--- config.mk ---
export PLATFORM = asap7
export DESIGN_NAME = rs_chien_forney
export DESIGN_NICKNAME = d
export VERILOG_FILES = /design/src/rtl/rs_chien_forney.sv
export SDC_FILE = /design/constraint.sdc
export NUM_CORES = 1
export LEC_CHECK = 0
export BUFFER_PORTS_ARGS = -buffer_cell BUFx2_ASAP7_75t_R
export CORE_MARGIN = 3
export CORE_UTILIZATION = 61
export CORNER = TC
export DETAILED_ROUTE_END_ITERATION = 8
export HOLD_SLACK_MARGIN = 10.0
export PLACE_DENSITY = 0.95
export SETUP_SLACK_MARGIN = 30.0
export SLEW_MARGIN = 40
export SYNTH_ARGS = -nofsm -noshare
export SYNTH_HDL_FRONTEND = slang
export SYNTH_SLANG_ARGS = --single-unit
--- constraint.sdc ---
# times in ps, capacitances in fF
create_clock -name iclk -period 1210 [get_ports iclk]
set_input_delay 181.5 -clock iclk [delete_from_list [all_inputs] [get_ports iclk]]
set_output_delay 181.5 -clock iclk [all_outputs]
set_load 2 [all_outputs]
--- src/rtl/rs_chien_forney.sv ---
// Reed-Solomon Chien search and Forney back end: streams one error flag/value per symbol after BMA.
// Optional Forney error-value path is compiled in with `define RS_CHIEN_FORNEY_EN.
module rs_chien_forney #(
   parameter int m       = 8,
   parameter int n       = 255,
   parameter int check   = 16,
   parameter int errs    = check / 2,
   parameter int irrpol  = 285,
   parameter bit pLOG_ON = 1'b1
) (
   input  logic         iclk,
   input  logic         ireset,
   input  logic         iloc_poly_val,
   input  logic [m-1:0] iloc_poly   [0:errs],
   input  logic [m-1:0] iomega_poly [1:errs],
   input  logic [m-1:0] iloc_poly_deg,
   input  logic         iloc_failed,
   output logic         ordy,
   output logic         osop,
   output logic         oval,
   output logic         oeop,
   output logic         oerr_flag,
   output logic [m-1:0] oerr_val,
   output logic [m-1:0] oerr_cnt,
   output logic         odecfail
);

   localparam int q  = (1 << m) - 1;
   localparam int off = q - (n - 1);
   localparam int cw  = (n > 1) ? $clog2(n) : 1;
   localparam logic [cw-1:0] last_sym = cw'(n - 1);
   localparam logic [m-1:0]  poly_lo  = m'(irrpol);

   function automatic logic [m-1:0] gf_mul(input logic [m-1:0] a, input logic [m-1:0] b);
      logic [m-1:0] acc, sh;
      acc = '0;
      sh  = a;
      for (int i = 0; i < m; i++) begin
         if (b[i]) acc ^= sh;
         sh = sh[m-1] ? ((sh << 1) ^ poly_lo) : (sh << 1);
      end
      return acc;
   endfunction

   // alpha^e by square-and-multiply; e is reduced mod 2^m-1 first
   function automatic logic [m-1:0] gf_pow_alpha(input int e);
      logic [m-1:0] r, b;
      int           e2;
      e2 = e % q;
      r  = m'(1);
      b  = m'(2);
      for (int i = 0; i < m; i++) begin
         if (((e2 >> i) & 1) != 0) r = gf_mul(r, b);
         b = gf_mul(b, b);
      end
      return r;
   endfunction

   typedef enum logic [1:0] {IDLE, LOAD, SEARCH, FLUSH} state_t;

   state_t         state;
   logic [cw-1:0]  sym_cnt;
   logic [m-1:0]   root_cnt, root_next;
   logic [m-1:0]   deg_r;
   logic           failed_r;
   logic           dzero, dzero_next;
   logic [m-1:0]   lam_r   [0:errs];
   logic [m-1:0]   pre_w   [0:errs];
   logic [m-1:0]   step_w  [0:errs];
   logic [m-1:0]   lam_sum;
   logic           root_now;
   logic [m-1:0]   err_val;

   for (genvar j = 0; j <= errs; j++) begin : g_const
      localparam logic [m-1:0] pre_c  = gf_pow_alpha(j * off);
      localparam logic [m-1:0] step_c = gf_pow_alpha(j);
      assign pre_w[j]  = pre_c;
      assign step_w[j] = step_c;
   end

   // Raw coefficients land at accept; LOAD applies the shortening offset, SEARCH steps x by alpha.
   always_ff @(posedge iclk) begin
      for (int j = 0; j <= errs; j++) begin
         case (state)
            IDLE:    if (iloc_poly_val) lam_r[j] <= iloc_poly[j];
            LOAD:    lam_r[j] <= gf_mul(lam_r[j], pre_w[j]);
            SEARCH:  lam_r[j] <= gf_mul(lam_r[j], step_w[j]);
            default: lam_r[j] <= lam_r[j];
         endcase
      end
   end

   always_comb begin
      lam_sum = '0;
      for (int j = 0; j <= errs; j++) lam_sum ^= lam_r[j];
   end

   assign root_now  = (lam_sum == '0);
   assign root_next = (root_now && root_cnt != '1) ? root_cnt + 1'b1 : root_cnt;

`ifdef RS_CHIEN_FORNEY_EN
   function automatic logic [m-1:0] gf_inv(input logic [m-1:0] a);
      logic [m-1:0] r, sq;
      r  = m'(1);
      sq = a;
      for (int i = 1; i < m; i++) begin
         sq = gf_mul(sq, sq);
         r  = gf_mul(r, sq);
      end
      return r;
   endfunction

   logic [m-1:0] om_r    [1:errs];
   logic [m-1:0] inv_rom [0:q];
   logic [m-1:0] om_sum, lodd_sum, lodd_inv;

   for (genvar i = 0; i <= q; i++) begin : g_inv
      localparam logic [m-1:0] inv_c = gf_inv(m'(i));
      assign inv_rom[i] = inv_c;
   end

   always_ff @(posedge iclk) begin
      for (int j = 1; j <= errs; j++) begin
         case (state)
            IDLE:    if (iloc_poly_val) om_r[j] <= iomega_poly[j];
            LOAD:    om_r[j] <= gf_mul(om_r[j], pre_w[j]);
            SEARCH:  om_r[j] <= gf_mul(om_r[j], step_w[j]);
            default: om_r[j] <= om_r[j];
         endcase
      end
   end

   // Lambda_odd = x*Lambda'(x) in characteristic 2
   always_comb begin
      om_sum   = '0;
      lodd_sum = '0;
      for (int j = 1; j <= errs; j++) begin
         om_sum ^= om_r[j];
         if (j % 2 == 1) lodd_sum ^= lam_r[j];
      end
   end

   assign lodd_inv   = inv_rom[lodd_sum];
   assign err_val    = gf_mul(om_sum, lodd_inv);
   assign dzero_next = dzero | (root_now & (lodd_sum == '0));
`else
   logic omega_unused;
   always_comb begin
      omega_unused = dzero;
      for (int j = 1; j <= errs; j++) omega_unused ^= ^iomega_poly[j];
   end

   assign err_val    = '0;
   assign dzero_next = 1'b0;
`endif

   always_ff @(posedge iclk) begin
      if (ireset) begin
         state     <= IDLE;
         ordy      <= 1'b1;
         osop      <= 1'b0;
         oval      <= 1'b0;
         oeop      <= 1'b0;
         oerr_flag <= 1'b0;
         oerr_val  <= '0;
         oerr_cnt  <= '0;
         odecfail  <= 1'b0;
         sym_cnt   <= '0;
         root_cnt  <= '0;
         deg_r     <= '0;
         failed_r  <= 1'b0;
         dzero     <= 1'b0;
      end else begin
         osop      <= 1'b0;
         oval      <= 1'b0;
         oeop      <= 1'b0;
         oerr_flag <= 1'b0;
         oerr_val  <= '0;
         oerr_cnt  <= '0;
         odecfail  <= 1'b0;
         case (state)
            IDLE: begin
               if (iloc_poly_val) begin
                  state    <= LOAD;
                  ordy     <= 1'b0;
                  deg_r    <= iloc_poly_deg;
                  failed_r <= iloc_failed;
               end
            end
            LOAD: begin
               state    <= SEARCH;
               sym_cnt  <= '0;
               root_cnt <= '0;
               dzero    <= 1'b0;
            end
            SEARCH: begin
               oval      <= 1'b1;
               osop      <= (sym_cnt == '0);
               oerr_flag <= root_now && !failed_r;
               oerr_val  <= (root_now && !failed_r) ? err_val : '0;
               root_cnt  <= root_next;
               dzero     <= dzero_next;
               sym_cnt   <= sym_cnt + 1'b1;
               if (sym_cnt == last_sym) begin
                  oeop     <= 1'b1;
                  oerr_cnt <= root_next;
                  odecfail <= failed_r | (root_next != deg_r) | dzero_next;
                  state    <= FLUSH;
               end
            end
            FLUSH: begin
               state <= IDLE;
               ordy  <= 1'b1;
            end
            default: state <= IDLE;
         endcase
      end
   end

   if (pLOG_ON) begin : g_chk
      a_val_clean: assert property (@(posedge iclk) !oerr_flag |-> oerr_val == '0);
      a_eop_in_stream: assert property (@(posedge iclk) oeop |-> oval);
   end

endmodule

==> flow_metrics.env, run 1 <==
export IMPL_status="finished, final reports clean"
export IMPL_die_area_um2=371
export IMPL_postCtsHoldBufs=0
export IMPL_cts_tree="built"
export IMPL_fp_dieW_um=19.3
export IMPL_cts_sinks=113
export IMPL_clock_latency_ps=85
export IMPL_grt_max_degree=42
export IMPL_share_seq_of_total_power_pct=28.4
export IMPL_drc=0
export IMPL_die_h_um=19.3
export IMPL_clkTransAtPathRegs_ps=15
export IMPL_pwr_share_clk_pct=17.5
export IMPL_synth_seq_cells=113
export IMPL_numCtsBuffers=17
export IMPL_cts_resized=0
export IMPL_path_class="reg2reg"
export IMPL_cpLargestDelayFamily="simple AND/OR/NAND/NOR gates"
export IMPL_hp_class="reg2reg"
export IMPL_ys_async_sr_fraction_pct=0
export IMPL_routed_wl_mm=2.32
export IMPL_worst_r2r_endpoint="odecfail"
export IMPL_end_kind="flop"
export IMPL_ys_flop_type="DFFHQNx1"
export IMPL_synth_top_area_cell="DFFHQNx1"
export IMPL_period_share_pct=40.3
export IMPL_ir_drop_mv=3.07
export IMPL_slew_headroom_pct=43.8
export IMPL_finClkSkew_ps=5.15
export IMPL_finalHoldViolations=0
export IMPL_internal_power_uw=519
export IMPL_synth_top_area_share_pct=30.7
export IMPL_maxCapViolations=0
export IMPL_port_buffers=97
export IMPL_antenna_left=0
export IMPL_cpMostUsedCell="XNOR2x1"
export IMPL_h_tree_depth=4
export IMPL_synth_avg_cell_area_um2=0.133
export IMPL_ys_types=37
export IMPL_yosys_top_cells_area="DFFHQNx1, XNOR2x2, OA211x2, AO21x1, NAND2x1"
export IMPL_power_density_nw_per_um2=6570
export IMPL_fp_row_count=48
export IMPL_final_nets=1027
export IMPL_critPathBufInv=0
export IMPL_grt_usage_pct=7.54
export IMPL_start_util_pct=62.7
export IMPL_grt_ovfl_total=0
export IMPL_via_per_inst=7.50
export IMPL_worstPathArrival_ps=564
export IMPL_worstPathCellList="XNOR2x1, XNOR2x1, XNOR2x1, XNOR2x1, OR4x2, OR5x1, OR3x2, XNOR2x1, OR4x1, OA31x2"
export IMPL_setup_viol=0
export IMPL_grt_pass1_wl_mm=3.55
export IMPL_cp_max_fo=7
export IMPL_yosysSeqAreaShare_pct=30.7
export IMPL_post_cts_repair_setup_buffers=0
export IMPL_timing_rr_start="lam_r[1][7]"
export IMPL_hold_end="osop"
export IMPL_place_congestion=0.554
export IMPL_min_from="sym_cnt[4]"
export IMPL_fin_tns_setup_ps=0
export IMPL_swShare_pct=33.6
export IMPL_worstMarginPinSlew_ps=180
export IMPL_drive_above_1_share_pct=41.8
export IMPL_first_iter_violations=195
export IMPL_area_growth_pct=10.8
export IMPL_max_stage_delay_ps=84
export IMPL_vias=7406
export IMPL_total_power_uw=782
export IMPL_grt_pass1_vias=6800
export IMPL_start_kind="flop"
export IMPL_nFillCells=750
export IMPL_drv_slew=0
export IMPL_r2r_slack_ps=723
export IMPL_clock_path_buffers=2
export IMPL_cp_slowest_cell="DFFHQNx1"
export IMPL_diodes=0
export IMPL_rr_worst_depth=10
export IMPL_syn_inst=810
export IMPL_routedWlPerCell_um=2.35
export IMPL_dpl_hpwl_mm=1.74
export IMPL_power_leakage_nw=96.5
export IMPL_fin_ws_ps=723
export IMPL_fin_crit_ps=487
export IMPL_clock_fmax_mhz=2050
export IMPL_core_um2=171
export IMPL_firstDrtPassIters=4
export IMPL_root_buffer="BUFx4"
export IMPL_rsz0062_at_grt="false"
export IMPL_netlist_area_um2=107
export IMPL_critPathLaunch="lam_r[1][7]"
export IMPL_pre_cts_ws_ps=689
export IMPL_synth_yosys_warnings=1
export IMPL_cp_required_ps=1287
export IMPL_combPwrFrac_pct=54.1
export IMPL_whs_ps=64.5
export IMPL_p_sw_uw=263
export IMPL_pin_count=170
export IMPL_hold_depth=1
## cells by family (layout without fill, tap and decap cells)
logic type               Yosys count  in the layout  synth area share (%)
AO/OA/AOI/OAI                    214            214                  21.6
AND/OR/NAND/NOR                  197            197                  16.7
XOR/XNOR                         153            153                  23.3
buffers and inverters            131            205                  7.56
flip-flops                       113            113                  30.7
adder cells (fa/ha/maj)            1              1                 0.122
other                              1              8                0.0407
## state kept, by name, summed over array words and instances (netlist names)
signal,flops
lam_r,72
oval,1
root_cnt,8
sym_cnt,8
deg_r,8
odecfail,1
state,2
oerr_flag,1
oerr_cnt,8
failed_r,1
oeop,1
osop,1
ordy,1
## routing by layer
metal  routed length, um  GRT usage [%]  vias up
M1                     -              -     2803
M2                   795           16.2     4006
M3                  1060           14.0      521
M4                   359           4.35       76
M5                   104           2.45        0
M6                     0              0        0
M7                     0              0        -
## final cells by class
class | count | area (um2) | share of cell area (%)
tie cells | 8 | 0.350 | 0.294
well taps | 96 | 2.80 | 2.35
inverters | 68 | 2.97 | 2.50
flip-flops and latches | 113 | 33.0 | 27.7
clock inverters | 5 | 0.394 | 0.331
clock buffers | 26 | 5.15 | 4.32
multi-input cells | 565 | 66.3 | 55.7
repair buffers | 106 | 8.06 | 6.77
## power by group through the flow
stage	Sequential [mW]	Combinational (mW)	Clock (mW)
final	0.222	0.423	0.137
after global routing	0.225	0.437	0.141
after CTS	0.222	0.421	0.137
after detailed placement	0.225	0.419	0
after global placement	0.224	0.411	0
after floorplan	0.208	0.404	0
## Yosys cell counts (6+ instances only)
library cell,instances
AND2x2,17
AND3x1,12
AO21x1,82
AO221x1,7
AO32x1,8
AOI21x1,20
BUFx2,53
BUFx6f,6
DFFHQNx1,113
INVx1,68
NAND2x1,74
NOR2x1,32
OA211x2,67
OA21x2,10
OAI21x1,9
OR2x2,12
OR3x1,28
OR4x1,7
XNOR2x1,34
XNOR2x2,87
XOR2x2,32
## worst max-delay path by stage
stage,endpoint,slack (ps),cells after the start
2_1_floorplan,odecfail,764,11
3_3_place_gp,lam_r[8][5],590,5
3_5_place_dp,lam_r[4][6],689,8
4_1_cts,odecfail,726,10
5_1_grt,odecfail,714,10
6_report,odecfail,723,10
## cells in the final DEF (no fill, tap or decap), types with 3 or more instances in the layout
master | synthesis | layout
XNOR2x2 | 87 | 87
AOI21x1 | 20 | 20
AND3x1 | 12 | 12
DFFHQNx1 | 113 | 112
BUFx2 | 53 | 97
NAND2x1 | 74 | 74
OA21x2 | 10 | 10
INVx3 | 0 | 4
BUFx4f | 2 | 9
OR3x1 | 28 | 28
OR2x2 | 12 | 12
OAI21x1 | 9 | 9
AO32x1 | 8 | 8
INVx1 | 68 | 68
OR4x2 | 3 | 3
NOR2x1 | 32 | 32
OAI22x1 | 3 | 3
NOR3x1 | 4 | 4
BUFx10 | 0 | 17
OR5x1 | 4 | 4
BUFx3 | 2 | 4
TIELOx1 | 1 | 8
OR4x1 | 7 | 7
AO21x1 | 82 | 82
AND2x2 | 17 | 17
AO221x1 | 7 | 7
OA211x2 | 67 | 67
XNOR2x1 | 34 | 34
XOR2x2 | 32 | 32
## per-stage QoR
step / std cells / cell area, um2 / utilization (%)
final: 987 / 119 / 69.4
after global routing: 987 / 119 / 69.4
after CTS: 987 / 119 / 69.4
after detailed placement: 956 / 113 / 66.2
after global placement: 950 / 113 / 65.8
after floorplan: 817 / 108 / -
(Power assumes the default switching activity.)
==> run 2: changes to the inputs <==
--- a/config.mk
+++ b/config.mk
@@ -7,11 +7,11 @@
 export LEC_CHECK = 0
 export BUFFER_PORTS_ARGS = -buffer_cell BUFx2_ASAP7_75t_R
 export CORE_MARGIN = 3
-export CORE_UTILIZATION = 61
+export CORE_UTILIZATION = 51
 export CORNER = TC
 export DETAILED_ROUTE_END_ITERATION = 8
 export HOLD_SLACK_MARGIN = 10.0
-export PLACE_DENSITY = 0.95
+export PLACE_DENSITY = 0.88
 export SETUP_SLACK_MARGIN = 30.0
 export SLEW_MARGIN = 40
 export SYNTH_ARGS = -nofsm -noshare
==> constraint.sdc (replaced) <==
# times in ps, capacitances in fF
create_clock -name iclk -period 396 [get_ports iclk]
set_input_delay 59.4 -clock iclk [delete_from_list [all_inputs] [get_ports iclk]]
set_output_delay 59.4 -clock iclk [all_outputs]
set_load 2 [all_outputs]
==> run 2 against run 1 <==
  * The flow now finishes with violations (negative setup slack)
  * Die area up 13%
  * Hold slack got worse by 52 ps
  * Total power rose to 3.3 times the previous value
  * Register-to-register slack worse by 770 ps
  * Sequential power grew to 2.6 times the previous value
  * Cell area is 10% higher
  * Wire length is 12% higher
  * Maximum frequency increased by 10%
  * Clock power grew to 3.2 times the previous value
  * Global-route usage shrank 0.19 points
  * Highest routed layer unchanged
==> flow_metrics.env, run 2 (synthesis results as in run 1) <==
export IMPL_status="finished, violations left"
export IMPL_violations="negative setup slack"
export IMPL_cp_required_ps=472
export IMPL_cp_slowest_cell="OR5x2"
export IMPL_finClkSkew_ps=5.05
export IMPL_start_util_pct=52.9
export IMPL_routedWlPerCell_um=2.29
export IMPL_largest_reg_flops=72
export IMPL_period_share_pct=112
export IMPL_h_tree_depth=4
export IMPL_slew_headroom_pct=41.9
export IMPL_final_common_cell="BUFx2"
export IMPL_clock_latency_ps=84
export IMPL_worstPathCellList="XNOR2x1, XNOR2x1, XNOR2x2, XNOR2x1, OR4x2, OR5x2, OR3x1, AO32x1, OR5x1, OA31x2"
export IMPL_drv_slew=0
export IMPL_root_buffer="BUFx4"
export IMPL_routed_wl_mm=2.60
export IMPL_setup_viol=13
export IMPL_clock_fmax_mhz=2260
export IMPL_hp_class="in2reg"
export IMPL_drive_above_1_share_pct=49.9
export IMPL_cp_max_fo=7
export IMPL_power_density_nw_per_um2=19800
export IMPL_die_h_um=20.5
export IMPL_total_power_mw=2.61
export IMPL_top_register="lam_r"
export IMPL_first_iter_violations=198
export IMPL_max_stage_delay_ps=71
export IMPL_start_kind="flop"
export IMPL_grt_ovfl_total=0
export IMPL_cts_sinks=113
export IMPL_fp_row_count=52
export IMPL_critPathBufInv=0
export IMPL_cts_tree="built"
export IMPL_place_congestion=0.558
export IMPL_worstPathArrival_ps=519
export IMPL_cpMostUsedCell="XNOR2x1"
export IMPL_firstDrtPassIters=4
export IMPL_clkTransAtPathRegs_ps=15
export IMPL_rsz0062_at_grt="true"
export IMPL_ir_drop_mv=8.49
export IMPL_via_per_inst=7.11
export IMPL_dpl_hpwl_mm=1.91
export IMPL_drc=0
export IMPL_fin_crit_ps=443
export IMPL_maxCapViolations=0
export IMPL_finalHoldViolations=0
export IMPL_core_um2=203
export IMPL_cpLargestDelayFamily="simple AND/OR/NAND/NOR gates"
export IMPL_worstMarginPinSlew_ps=186
export IMPL_area_growth_pct=22.3
export IMPL_fp_dieW_um=20.5
export IMPL_fin_ws_ps=-47.1
export IMPL_layout_common_cells="BUFx2, DFFHQNx1, BUFx3"
export IMPL_diodes=0
export IMPL_power_leakage_nw=114
export IMPL_grt_usage_pct=7.35
export IMPL_antenna_left=0
export IMPL_clock_path_buffers=2
export IMPL_die_area_um2=421
export IMPL_end_kind="flop"
export IMPL_grt_max_degree=29
export IMPL_grt_pass1_vias=7530
export IMPL_port_buffers=97
export IMPL_whs_ps=13.0
export IMPL_r2r_slack_ps=-47
export IMPL_numCtsBuffers=17
export IMPL_vias=8061
export IMPL_pin_count=170
export IMPL_final_nets=1166
export IMPL_grt_pass1_wl_mm=3.91
export IMPL_path_class="reg2reg"
## run 2: cell types whose count changed in the layout (fill, tap and decap cells not counted), moves of 2 or more
cell    change
BUFx6f      +2
BUFx10      +2
BUFx3     +106
BUFx4f      -4
BUFx2      +34
## run 2: report_power, final
group | switching, mW | total (mW) | leakage [nW] | internal [mW]
registers | 0.0809 | 0.588 | 25.7 | 0.507
clock network | 0.151 | 0.436 | 8.42 | 0.285
logic | 0.620 | 1.58 | 79.7 | 0.962
total | 0.852 | 2.61 | 114 | 1.75
## run 2: metrics by stage
stage | instances | utilization [%] | setup WS (ps) | TNS (ps) | area (um2)
CTS | 1128 | 64.3 | -41.9 | -204 | 131
floorplan | 817 | - | -42.6 | -102 | 108
finish | 1134 | 64.7 | -47.1 | -268 | 131
detailed placement | 1054 | 59.7 | -37.0 | -216 | 121
global placement | 1054 | 59.7 | -33.9 | -178 | 121
global route | 1134 | 64.7 | -53.1 | -337 | 131
## run 2: worst paths after layout
| check | from | cells past startpoint | end |
|---|---|---|---|
| setup / recovery | lam_r[1][4] | 10 | odecfail |
| hold / removal | iloc_poly[20] | 4 | lam_r[6][4] |
| setup reg to reg | lam_r[1][4] | 10 | odecfail |
| hold reg to reg | sym_cnt[4] | 1 | osop |
## run 2: final cells by class
cell class / instances / area [um2]
Fill cell: 883 / 71.8
Sequential cell: 113 / 33.0
Timing Repair Buffer: 245 / 19.8
Tie cell: 8 / 0.350
Inverter: 68 / 2.97
Clock buffer: 27 / 5.44
Clock inverter: 4 / 0.321
Tap cell: 104 / 3.03
Multi-Input combinational cell: 565 / 66.6
## run 2: layer usage
layer | track usage, % | wire (um) | vias up
M1 | - | - | 3080
M2 | 15.0 | 875 | 4326
M3 | 14.8 | 1250 | 578
M4 | 3.78 | 362 | 77
M5 | 2.26 | 111 | 0
M6 | 0 | 0 | 0
M7 | 0 | 0 | -
## run 2: timing repair
action                                  in CTS  in global routing
pin swaps                                   10                 11
endpoints found under the hold margin       35                  2
hold buffers                                32                  2
resized for setup                            6                  5
setup buffers                               11                  4
endpoints found under the setup margin      13                 15
## run 2: tightest hold or removal path, stage by stage
cell,delay (ps)
BUFx2,15
INVx1,9
OAI21x1,9
AO21x1,17
==> run 3: changes to the inputs <==
--- a/config.mk
+++ b/config.mk
@@ -6,12 +6,11 @@
 export NUM_CORES = 1
 export LEC_CHECK = 0
 export BUFFER_PORTS_ARGS = -buffer_cell BUFx2_ASAP7_75t_R
-export CORE_MARGIN = 3
-export CORE_UTILIZATION = 51
+export CORE_UTILIZATION = 57
 export CORNER = TC
 export DETAILED_ROUTE_END_ITERATION = 8
 export HOLD_SLACK_MARGIN = 10.0
-export PLACE_DENSITY = 0.88
+export PLACE_DENSITY = 0.92
 export SETUP_SLACK_MARGIN = 30.0
 export SLEW_MARGIN = 40
 export SYNTH_ARGS = -nofsm -noshare
==> constraint.sdc (replaced) <==
# times in ps, capacitances in fF
create_clock -name iclk -period 470 [get_ports iclk]
set_input_delay 70.5 -clock iclk [delete_from_list [all_inputs] [get_ports iclk]]
set_output_delay 70.5 -clock iclk [all_outputs]
set_load 2 [all_outputs]
==> run 3 against run 2 <==
  * The run now ends clean
  * Clock power decreased by 11%
  * Largest power group unchanged
  * Critical endpoint unchanged
  * Sequential share of layout area increased by 1.5 points
  * Critical path type unchanged
  * Combinational power shrank 24%
  * Highest routed layer unchanged
==> flow_metrics.env, run 3 (synthesis results as in run 1) <==
export IMPL_combPwrFrac_pct=56.4
export IMPL_final_nets=1082
export IMPL_via_per_inst=7.31
export IMPL_antenna_left=0
export IMPL_cp_slowest_cell="OR5x2"
export IMPL_critPathLaunch="lam_r[3][1]"
export IMPL_worstMarginPinSlew_ps=159
export IMPL_dpl_hpwl_mm=1.62
export IMPL_finalHoldViolations=0
export IMPL_rsz0062_at_grt="true"
export IMPL_largest_reg_flops=72
export IMPL_period_share_pct=94.3
export IMPL_grt_usage_pct=11.3
export IMPL_core_um2=184
export IMPL_diodes=0
export IMPL_use_m4_pct=3.48
export IMPL_cpLargestDelayFamily="simple AND/OR/NAND/NOR gates"
export IMPL_power_density_nw_per_um2=17100
export IMPL_pwr_share_clk_pct=18.3
export IMPL_fin_crit_ps=443
export IMPL_worstPathArrival_ps=522
export IMPL_vias=7656
export IMPL_root_buffer="BUFx4"
export IMPL_grt_max_degree=34
export IMPL_setup_viol=0
export IMPL_grt_pass1_wl_mm=3.51
export IMPL_cp_required_ps=548
export IMPL_m3_usage_pct=23.5
export IMPL_clock_path_buffers=2
export IMPL_cts_sinks=113
export IMPL_crit_cells=10
export IMPL_internal_power_mw=1.41
export IMPL_drv_slew=0
export IMPL_area_growth_pct=15.6
export IMPL_nFillCells=807
export IMPL_status="finished, final reports clean"
export IMPL_postPlaceCellArea_um2=115
export IMPL_clock_latency_ps=87
export IMPL_grt_ovfl_total=0
export IMPL_cts_tree="built"
export IMPL_clock_fmax_mhz=2260
export IMPL_drive_above_1_share_pct=45.3
export IMPL_worst_r2r_endpoint="odecfail"
export IMPL_timing_rr_start="lam_r[3][1]"
export IMPL_grt_busiest_layer="M2"
export IMPL_share_seq_of_total_power_pct=25.3
export IMPL_routedWlPerCell_um=2.19
export IMPL_max_stage_delay_ps=68
export IMPL_firstDrtPassIters=4
export IMPL_cpMostUsedCell="XNOR2x1"
export IMPL_slew_headroom_pct=50.3
export IMPL_grt_pass1_vias=7169
export IMPL_place_congestion=0.565
export IMPL_first_iter_violations=206
export IMPL_layout_common_cells="DFFHQNx1, BUFx2, XNOR2x2"
export IMPL_die_h_um=15.7
export IMPL_swShare_pct=33.3
export IMPL_fp_row_count=50
export IMPL_p_sw_uw=708
export IMPL_path_class="reg2reg"
export IMPL_design_area_um2=124
export IMPL_maxCapViolations=0
export IMPL_hp_class="in2reg"
export IMPL_critPathBufInv=0
export IMPL_worstPathCellList="XNOR2x1, XNOR2x1, XNOR2x1, XNOR2x2, OR4x2, OR5x2, OR3x1, AO32x1, OR5x1, OA31x2"
export IMPL_pin_count=170
export IMPL_end_kind="flop"
export IMPL_rr_worst_depth=10
export IMPL_start_kind="flop"
export IMPL_top_register="lam_r"
export IMPL_drc=0
export IMPL_fin_tns_setup_ps=0
export IMPL_power_leakage_nw=103
export IMPL_fp_dieW_um=15.7
export IMPL_routed_wl_mm=2.30
export IMPL_numCtsBuffers=17
export IMPL_r2r_slack_ps=27
export IMPL_crit_end="odecfail"
export IMPL_m2_usage_pct=24.2
export IMPL_hold_depth=2
export IMPL_clkTransAtPathRegs_ps=15
export IMPL_port_buffers=97
export IMPL_h_tree_depth=4
export IMPL_cp_max_fo=5
export IMPL_finClkSkew_ps=7.49
export IMPL_ir_drop_mv=6.56
export IMPL_die_area_um2=247
export IMPL_start_util_pct=58.3
==> run 3: layout make-up <==
type / count / area [um2] / area share, %
inverters: 68 / 2.97 / 2.39
repair buffers: 161 / 12.5 / 10.1
multi-input cells: 565 / 66.3 / 53.4
well taps: 100 / 2.92 / 2.35
clock buffers: 25 / 5.53 / 4.45
clock inverters: 7 / 0.612 / 0.493
flip-flops and latches: 113 / 33.0 / 26.5
tie cells: 8 / 0.350 / 0.282
==> run 3: how the worst min path moves through the flow <==
stage	from	end	slack, ps
finish	iloc_poly[45]	lam_r[3][5]	16
global route	iloc_poly[45]	lam_r[3][5]	11
CTS	ireset	sym_cnt[7]	10
detailed placement	failed_r	oerr_flag	66
global placement	failed_r	oerr_flag	66
floorplan	failed_r	oerr_flag	61
==> run 3: what timing repair did <==
action                                  in CTS  in global routing
endpoints found under the setup margin       1                  1
pin swaps                                    1                  6
hold buffers                                 9                  6
setup buffers                               17                  2
hold endpoints to repair                     9                  8
gates resized for setup                      1                  2
==> run 3: per-layer routing <==
| layer | part of all wire (%) | wire length [um] |
|---|---|---|
| M2 | 34 | 771 |
| M3 | 51 | 1180 |
| M4 | 11 | 263 |
| M5 | 3.7 | 84 |
| M6 | 0 | 0 |
| M7 | 0 | 0 |
==> run 3: worst reg2reg max path: cells and delay by family (launching register included) <==
| family | cells | stage delay [ps] |
|---|---|---|
| AND/OR/NAND/NOR | 4 | 191 |
| XOR/XNOR | 4 | 125 |
| AO/OA/AOI/OAI | 2 | 59 |
| flip-flops | 1 | 62 |
==> run 3: through the flow <==
step | hold slack [ps] | util [%] | worst slack, ps | instances | power [mW]
2_1_floorplan | 61.2 | - | 31.0 | 817 | 1.57
4_1_cts | 10.2 | 67.0 | 30.4 | 1039 | 2.11
6_report | 16.1 | 67.3 | 26.6 | 1047 | 2.12
3_3_place_gp | 65.7 | 62.5 | 22.3 | 981 | 1.67
5_1_grt | 10.6 | 67.3 | 24.3 | 1047 | 2.17
3_5_place_dp | 66.4 | 62.5 | 18.8 | 981 | 1.70
==> run 3: power by group through the flow <==
stage / logic, mW / registers, mW / clock network, mW
floorplan: 1.04 / 0.534 / 0
global placement: 1.12 / 0.550 / 0
detailed placement: 1.15 / 0.551 / 0
CTS: 1.18 / 0.536 / 0.388
global route: 1.23 / 0.543 / 0.398
finish: 1.20 / 0.538 / 0.388
